$ cat config.mk
export PLATFORM = ihp-sg13g2
export DESIGN_NAME = blend_factor_stage_flat
export DESIGN_NICKNAME = d
export VERILOG_FILES = /design/src/rtl/blend_factor_stage_if.sv /design/src/rtl/blend_factor_stage.sv /design/src/flat_wrapper.sv
export SDC_FILE = /design/constraint.sdc
export NUM_CORES = 1
export LEC_CHECK = 0
export BUFFER_PORTS_ARGS = -buffer_cell sg13g2_buf_2
export CELL_PAD_IN_SITES_DETAIL_PLACEMENT = 1
export CELL_PAD_IN_SITES_GLOBAL_PLACEMENT = 1
export CORE_UTILIZATION = 35
export DETAILED_ROUTE_END_ITERATION = 12
export PLACE_DENSITY_LB_ADDON = 0.2
export SLEW_MARGIN = 20
export SYNTH_ARGS = -nofsm -noshare
export SYNTH_HDL_FRONTEND = slang
export SYNTH_SLANG_ARGS = --single-unit
$ cat constraint.sdc
create_clock -name aclk -period 2.2 [get_ports aclk]
set_input_delay 0.22 -clock aclk [delete_from_list [all_inputs] [get_ports aclk]]
set_output_delay 0.22 -clock aclk [all_outputs]
set_load 0.1 [all_outputs]
$ cat src/rtl/blend_factor_stage_if.sv
`default_nettype none
// +----------------------------------------------------------------------------+
// | blend_factor_stage_if : fragment, config and mixer-side bundle             |
// | Rev 1.0                                                                    |
// +----------------------------------------------------------------------------+
interface blend_factor_stage_if #(
   parameter int SUB_PIXEL_WIDTH = 8,
   parameter int SIDEBAND_WIDTH  = 32
);
   localparam int PIXEL_WIDTH = 4 * SUB_PIXEL_WIDTH;

   logic                      s_valid;
   logic                      s_ready;
   logic [PIXEL_WIDTH-1:0]    s_src_color;
   logic [PIXEL_WIDTH-1:0]    s_dst_color;
   logic [SIDEBAND_WIDTH-1:0] s_sideband;

   logic                      conf_valid;
   logic                      conf_ready;
   logic [3:0]                conf_sfactor;
   logic [3:0]                conf_dfactor;

   logic                      m_valid;
   logic                      m_ready;
   logic [PIXEL_WIDTH-1:0]    m_colorA;
   logic [PIXEL_WIDTH-1:0]    m_colorB;
   logic [PIXEL_WIDTH-1:0]    m_colorC;
   logic [PIXEL_WIDTH-1:0]    m_colorD;
   logic [SIDEBAND_WIDTH-1:0] m_sideband;

   modport slave (
      input  s_valid, s_src_color, s_dst_color, s_sideband,
      output s_ready,
      input  conf_valid, conf_sfactor, conf_dfactor,
      output conf_ready,
      output m_valid, m_colorA, m_colorB, m_colorC, m_colorD, m_sideband,
      input  m_ready
   );

   modport master (
      output s_valid, s_src_color, s_dst_color, s_sideband,
      input  s_ready,
      output conf_valid, conf_sfactor, conf_dfactor,
      input  conf_ready,
      input  m_valid, m_colorA, m_colorB, m_colorC, m_colorD, m_sideband,
      output m_ready
   );
endinterface
`default_nettype wire

$ cat src/rtl/blend_factor_stage.sv
`default_nettype none
// +----------------------------------------------------------------------------+
// | blend_factor_stage : computes src/dst blend factors, 1-cycle + skid stage  |
// | Option: BLEND_SRC_ALPHA_SATURATE_EN enables factor code 10.  Rev 1.0       |
// +----------------------------------------------------------------------------+
module blend_factor_stage #(
   parameter int SUB_PIXEL_WIDTH = 8,
   parameter int SIDEBAND_WIDTH  = 32
) (
   input  logic                 aclk,
   input  logic                 reset,
   blend_factor_stage_if.slave  bus
);
   localparam int PIXEL_WIDTH = 4 * SUB_PIXEL_WIDTH;

   localparam logic [3:0] F_ZERO          = 4'd0;
   localparam logic [3:0] F_ONE           = 4'd1;
   localparam logic [3:0] F_SRC_COLOR     = 4'd2;
   localparam logic [3:0] F_INV_SRC_COLOR = 4'd3;
   localparam logic [3:0] F_DST_COLOR     = 4'd4;
   localparam logic [3:0] F_INV_DST_COLOR = 4'd5;
   localparam logic [3:0] F_SRC_ALPHA     = 4'd6;
   localparam logic [3:0] F_INV_SRC_ALPHA = 4'd7;
   localparam logic [3:0] F_DST_ALPHA     = 4'd8;
   localparam logic [3:0] F_INV_DST_ALPHA = 4'd9;
`ifdef BLEND_SRC_ALPHA_SATURATE_EN
   localparam logic [3:0] F_SRC_ALPHA_SAT = 4'd10;
`endif

   typedef enum logic [0:0] {
      CFG_RUN    = 1'b0,
      CFG_UPDATE = 1'b1
   } cfg_state_e;

   function automatic logic [PIXEL_WIDTH-1:0] factor_f(
      input logic [3:0]             code,
      input logic [PIXEL_WIDTH-1:0] src,
      input logic [PIXEL_WIDTH-1:0] dst
   );
      logic [SUB_PIXEL_WIDTH-1:0] alpha_s;
      logic [SUB_PIXEL_WIDTH-1:0] alpha_d;
`ifdef BLEND_SRC_ALPHA_SATURATE_EN
      logic [SUB_PIXEL_WIDTH-1:0] sat;
`endif
      alpha_s = src[SUB_PIXEL_WIDTH-1:0];
      alpha_d = dst[SUB_PIXEL_WIDTH-1:0];
`ifdef BLEND_SRC_ALPHA_SATURATE_EN
      sat = (alpha_s < ~alpha_d) ? alpha_s : ~alpha_d;
`endif
      case (code)
         F_ZERO:          factor_f = '0;
         F_ONE:           factor_f = '1;
         F_SRC_COLOR:     factor_f = src;
         F_INV_SRC_COLOR: factor_f = ~src;
         F_DST_COLOR:     factor_f = dst;
         F_INV_DST_COLOR: factor_f = ~dst;
         F_SRC_ALPHA:     factor_f = {4{alpha_s}};
         F_INV_SRC_ALPHA: factor_f = ~{4{alpha_s}};
         F_DST_ALPHA:     factor_f = {4{alpha_d}};
         F_INV_DST_ALPHA: factor_f = ~{4{alpha_d}};
`ifdef BLEND_SRC_ALPHA_SATURATE_EN
         F_SRC_ALPHA_SAT: factor_f = {{3{sat}}, {SUB_PIXEL_WIDTH{1'b1}}};
`endif
         default:         factor_f = '0;
      endcase
   endfunction

   cfg_state_e                cfg_state_q;
   logic                      conf_ready_q;
   logic [3:0]                sfactor_q;
   logic [3:0]                dfactor_q;

   logic                      s_ready_q,   s_ready_d;
   logic                      out_valid_q, out_valid_d;
   logic                      skid_full_q, skid_full_d;
   logic [PIXEL_WIDTH-1:0]    skid_src_q,  skid_dst_q;
   logic [SIDEBAND_WIDTH-1:0] skid_sb_q;
   logic [PIXEL_WIDTH-1:0]    out_a_q, out_b_q, out_c_q, out_d_q;
   logic [SIDEBAND_WIDTH-1:0] out_sb_q;

   logic                      frag_accept;
   logic                      out_free;
   logic                      out_load;
   logic [PIXEL_WIDTH-1:0]    sel_src, sel_dst;
   logic [SIDEBAND_WIDTH-1:0] sel_sb;

   // A pending config request closes the fragment door in the same cycle, so a
   // fragment arriving together with conf_valid waits for the new factors.
   assign bus.s_ready    = s_ready_q && !bus.conf_valid;
   assign bus.conf_ready = conf_ready_q;
   assign bus.m_valid    = out_valid_q;
   assign bus.m_colorA   = out_a_q;
   assign bus.m_colorB   = out_b_q;
   assign bus.m_colorC   = out_c_q;
   assign bus.m_colorD   = out_d_q;
   assign bus.m_sideband = out_sb_q;

   always_comb begin
      frag_accept = bus.s_valid && s_ready_q && !bus.conf_valid;
      out_free    = !out_valid_q || bus.m_ready;
      out_load    = out_free && (skid_full_q || frag_accept);
      out_valid_d = out_load || (out_valid_q && !bus.m_ready);
      skid_full_d = skid_full_q ? !out_free : (frag_accept && !out_free);
      s_ready_d   = !skid_full_d;
      // The skid is older than anything on the input, so it drains first.
      sel_src     = skid_full_q ? skid_src_q : bus.s_src_color;
      sel_dst     = skid_full_q ? skid_dst_q : bus.s_dst_color;
      sel_sb      = skid_full_q ? skid_sb_q  : bus.s_sideband;
   end

   always_ff @(posedge aclk) begin
      if (reset) begin
         out_valid_q <= 1'b0;
         skid_full_q <= 1'b0;
         s_ready_q   <= 1'b0;
      end else begin
         out_valid_q <= out_valid_d;
         skid_full_q <= skid_full_d;
         s_ready_q   <= s_ready_d;
      end
   end

   always_ff @(posedge aclk) begin
      if (frag_accept && !out_free) begin
         skid_src_q <= bus.s_src_color;
         skid_dst_q <= bus.s_dst_color;
         skid_sb_q  <= bus.s_sideband;
      end
      if (out_load) begin
         out_a_q  <= sel_src;
         out_b_q  <= factor_f(sfactor_q, sel_src, sel_dst);
         out_c_q  <= sel_dst;
         out_d_q  <= factor_f(dfactor_q, sel_src, sel_dst);
         out_sb_q <= sel_sb;
      end
   end

   // Factors only change with the pipe empty, so every fragment sees one config.
   always_ff @(posedge aclk) begin
      if (reset) begin
         cfg_state_q  <= CFG_RUN;
         conf_ready_q <= 1'b0;
         sfactor_q    <= F_ONE;
         dfactor_q    <= F_ZERO;
      end else begin
         case (cfg_state_q)
            CFG_RUN: begin
               if (bus.conf_valid && !out_valid_q && !skid_full_q) begin
                  cfg_state_q  <= CFG_UPDATE;
                  conf_ready_q <= 1'b1;
               end
            end
            CFG_UPDATE: begin
               if (bus.conf_valid) begin
                  sfactor_q <= bus.conf_sfactor;
                  dfactor_q <= bus.conf_dfactor;
               end
               cfg_state_q  <= CFG_RUN;
               conf_ready_q <= 1'b0;
            end
         endcase
      end
   end
endmodule
`default_nettype wire

$ cat src/flat_wrapper.sv
// flat-port wrapper written by rule: the top's interface ports become plain ports
module blend_factor_stage_flat 
#(
   parameter int SUB_PIXEL_WIDTH = 8,
   parameter int SIDEBAND_WIDTH  = 32
)
  (aclk, reset, bus_s_valid, bus_s_src_color, bus_s_dst_color, bus_s_sideband, bus_s_ready, bus_conf_valid, bus_conf_sfactor, bus_conf_dfactor, bus_conf_ready, bus_m_valid, bus_m_colorA, bus_m_colorB, bus_m_colorC, bus_m_colorD, bus_m_sideband, bus_m_ready);
  blend_factor_stage_if #(.SUB_PIXEL_WIDTH(SUB_PIXEL_WIDTH), .SIDEBAND_WIDTH(SIDEBAND_WIDTH)) bus_i ();
  input  logic aclk;
  input  logic reset;
  input wire logic [$bits(bus_i.s_valid)-1:0] bus_s_valid;
  input wire logic [$bits(bus_i.s_src_color)-1:0] bus_s_src_color;
  input wire logic [$bits(bus_i.s_dst_color)-1:0] bus_s_dst_color;
  input wire logic [$bits(bus_i.s_sideband)-1:0] bus_s_sideband;
  output wire logic [$bits(bus_i.s_ready)-1:0] bus_s_ready;
  input wire logic [$bits(bus_i.conf_valid)-1:0] bus_conf_valid;
  input wire logic [$bits(bus_i.conf_sfactor)-1:0] bus_conf_sfactor;
  input wire logic [$bits(bus_i.conf_dfactor)-1:0] bus_conf_dfactor;
  output wire logic [$bits(bus_i.conf_ready)-1:0] bus_conf_ready;
  output wire logic [$bits(bus_i.m_valid)-1:0] bus_m_valid;
  output wire logic [$bits(bus_i.m_colorA)-1:0] bus_m_colorA;
  output wire logic [$bits(bus_i.m_colorB)-1:0] bus_m_colorB;
  output wire logic [$bits(bus_i.m_colorC)-1:0] bus_m_colorC;
  output wire logic [$bits(bus_i.m_colorD)-1:0] bus_m_colorD;
  output wire logic [$bits(bus_i.m_sideband)-1:0] bus_m_sideband;
  input wire logic [$bits(bus_i.m_ready)-1:0] bus_m_ready;
  assign bus_i.s_valid = bus_s_valid;
  assign bus_i.s_src_color = bus_s_src_color;
  assign bus_i.s_dst_color = bus_s_dst_color;
  assign bus_i.s_sideband = bus_s_sideband;
  assign bus_s_ready = bus_i.s_ready;
  assign bus_i.conf_valid = bus_conf_valid;
  assign bus_i.conf_sfactor = bus_conf_sfactor;
  assign bus_i.conf_dfactor = bus_conf_dfactor;
  assign bus_conf_ready = bus_i.conf_ready;
  assign bus_m_valid = bus_i.m_valid;
  assign bus_m_colorA = bus_i.m_colorA;
  assign bus_m_colorB = bus_i.m_colorB;
  assign bus_m_colorC = bus_i.m_colorC;
  assign bus_m_colorD = bus_i.m_colorD;
  assign bus_m_sideband = bus_i.m_sideband;
  assign bus_i.m_ready = bus_m_ready;
  blend_factor_stage #(.SUB_PIXEL_WIDTH(SUB_PIXEL_WIDTH), .SIDEBAND_WIDTH(SIDEBAND_WIDTH)) u_core (.aclk(aclk), .reset(reset), .bus(bus_i));
endmodule
==> flow_summary_export.csv <==
group,metric,value,unit
global_route,busiest_layer,"Metal2",
floorplan,taps,0,
clock_network,cts_resized,0,
worst_setup_path,r2r_end,"u_core.skid_sb_q[4]",
cells_and_area,layout-drive-gt1-share,0.1882,
clock_network,postCtsHoldBufs,0,
clock_network,postCtsSetupRepairBufs,0,
clock_network,clkLatencyLatePin,0.33,ns
clock_network,clk_path_buf_depth,3,
timing,relSlewSlack,0.7689,
cells_and_area,final_nets,2022,
timing,rsz0062_at_grt,"false",
floorplan,die_w,305.8,µm
pwr,vdd_drop_max,12.12,mV
cells_and_area,final_cell_mix,"buf_2, dfrbpq_1, tiehi",
clock_network,cts_max_level,3,
routing,vias,10919,
clock_network,cts_buffers,43,
routing,drc,0,
routing,wl_per_cell,33.53,µm
routing,wl,64310,µm
pwr,p_per_area,480.2,nW/µm²
timing,period_minus_slack,1.755,ns
worst_setup_path,reg2regPathDepth,5,
global_route,grt_max_degree,9,
yosys,netlist_instances,1304,
clock_network,cts_tree,"done",
floorplan,core,72530,µm²
pwr,power_leakage,2579,nW
global_route,grt_pass1_wl,94280,µm
routing,ant_nets,0,
cells_and_area,final_common_cell,"buf_2",
timing,period_share,0.7978,
job,cap_violations,0,
yosys,synth_seq_area_share,0.5134,
timing,finClkSkew,0.009822,ns
global_route,grt_overflow,0,
clock_network,root_buffer,"buf_8",
worst_setup_path,crit_type,"reg2reg",
worst_setup_path,worstReg2RegStart,"u_core.s_ready_q",
worst_hold_path,hold_path.class,"in2reg",
worst_setup_path,cp-end-kind,"register",
worst_setup_path,crit_arrival,1.96,ns
yosys,yosys_warnings,1,
global_route,grt_pass1_vias,12069,
global_route,grt.metal3_usage,0.1442,
cells_and_area,postLayoutCoreUtil,0.4386,
worst_hold_path,min_from,"reset",
place,gp_congestion,0.5305,
timing,setup_violations,0,
timing,drv_slew,0,
cells_and_area,syn_to_final_growth,23.92,%
timing,hold_viol_final,0,
yosys,syn_area_per_cell,19.69,µm²
timing,tns,0,ns
yosys,ys_ff_latch,269,
yosys,synth_cell_types,35,
cells_and_area,regArea,13180,µm²
worst_setup_path,worstSetupStartpoint,"u_core.s_ready_q",
global_route,grt_use_total,0.08916,
global_route,antenna_found_initial,0,
place,hpwl,51260,µm
floorplan,die_area,93530,µm²
global_route,use_metal2,0.2169,
floorplan,ioPinCount,272,
cells_and_area,fillerInstances,4881,
floorplan,die_h,305.8,µm
worst_setup_path,critPathLaunchType,"register",
floorplan,start_util,0.3540,
cells_and_area,diodes,0,
worst_setup_path,endpoint,"u_core.skid_sb_q[4]",
run_status,status,"completed",
worst_setup_path,cp.required,2.40,ns
timing,fmax,569.8,MHz
timing,drv_fanout,0,
global_route,use_metal4,0.002548,
worst_setup_path,crit_fanout,8,
yosys,netlist_area,25670,µm²
timing,fin_hold_ws,0.05228,ns
cells_and_area,multiInputGateArea,10960,µm²
routing,drtPass1Iterations,4,
routing,first_iter_violations,605,
clock_network,clk_pin_slew_worst_paths,0.03,ns
clock_network,numClockSinks,269,
routing,vias_per_cell,5.693,
place,io_buffers,271,
floorplan,num_rows,71,
worst_setup_path,r2r_slack,0.44,ns
timing,tightest_slew,0.5796,ns
## stage by stage
stage	setup slack, ns	power, W	std cells	instance area (µm²)
after floorplan	0.8155	0.01010	1572	27620
after global placement	0.3371	0.01081	1868	29760
after detailed placement	0.3074	0.01085	1868	29760
after CTS	0.3949	0.01538	1918	31810
after global routing	0.2541	0.01576	1918	31810
final	0.4449	0.01528	1918	31810
## cells by family after synthesis
kind of cell              Yosys count  share of synthesized area
and+or+nand+nor                   301                     0.1006
AOI/OAI and AO/OA                 274                     0.1075
DFF                               269                     0.5134
muxes                             250                     0.1769
buffers and inverters             135                    0.05951
xor gates and xnor gates           74                    0.04184
other                               1                  0.0002827
## power by group
group / internal [W] / total [W] / switching (W)
clock network: 0.00296 / 0.00450 / 0.00154
registers: 0.00750 / 0.00776 / 0.000261
logic: 0.000716 / 0.00302 / 0.00230
total: 0.0112 / 0.0153 / 0.00410
## synthesized netlist by cell type, drive strengths merged
library cell / n / area (µm²)
dfrbpq: 269 / 13180
mux2: 250 / 4541
nand2: 129 / 939.9
buf: 122 / 1446
o21ai: 118 / 1070
xnor2: 74 / 1074
a21oi: 67 / 613.3
and2: 63 / 571.5
a22oi: 57 / 618.4
a221oi: 28 / 406.4
or2: 27 / 244.9
nand3: 19 / 172.4
nor2: 19 / 156.0
nor3: 14 / 156.0
inv: 13 / 81.65
nor2b: 12 / 108.9
or3: 6 / 76.20
or4: 6 / 87.09
a21o: 4 / 50.80
nand3b: 2 / 25.40
nor4: 2 / 21.77
and3: 1 / 12.70
nand2b: 1 / 9.072
tiehi: 1 / 7.258
## registers in the layout, summed over array words and instances (netlist names)
signal and flops:
u_core.bus.m_colorC 32, u_core.bus.m_colorB 32, u_core.skid_src_q 32, u_core.skid_dst_q 32, u_core.skid_sb_q 32, u_core.cfg_state_q 1
u_core.s_ready_q 1, u_core.dfactor_q 4, u_core.bus.m_valid 1, u_core.sfactor_q 4, u_core.bus.m_colorD 32, u_core.bus.m_sideband 32
u_core.bus.m_colorA 32, u_core.skid_full_q 1, u_core.bus.conf_ready 1
## critical path, cell delays in order, from the launching register on
cell,delay [ns]
dfrbpq_1,0.18
nand3b_1,0.19
nor2_1,0.51
buf_4,0.28
buf_1,0.25
mux2_1,0.22
## routing by layer
| metal | share of wire | routed length [µm] |
|---|---|---|
| Metal5 | 0.000078 | 5 |
| Metal4 | 0.020 | 1286 |
| Metal3 | 0.45 | 28630 |
| Metal2 | 0.53 | 34390 |
## worst min-delay path by stage
stage	end	slack, ns	depth (start not counted)
after floorplan	u_core.cfg_state_q	0.26	1
after CTS	u_core.bus.m_valid	0.02	2
after global routing	u_core.bus.m_valid	0.005	2
after detailed placement	u_core.bus.m_sideband[16]	0.28	2
final	u_core.bus.m_valid	0.05	2
after global placement	u_core.bus.m_sideband[29]	0.27	2
## area by class of cell
cell class | instances | area share
sequential | 269 | 0.4142
inverter | 13 | 0.002567
clock buffer | 50 | 0.06445
timing repair buffer | 418 | 0.1129
tie | 269 | 0.06137
multi-input combinational | 899 | 0.3445
No activity file was read; power rests on OpenSTA's default activity.
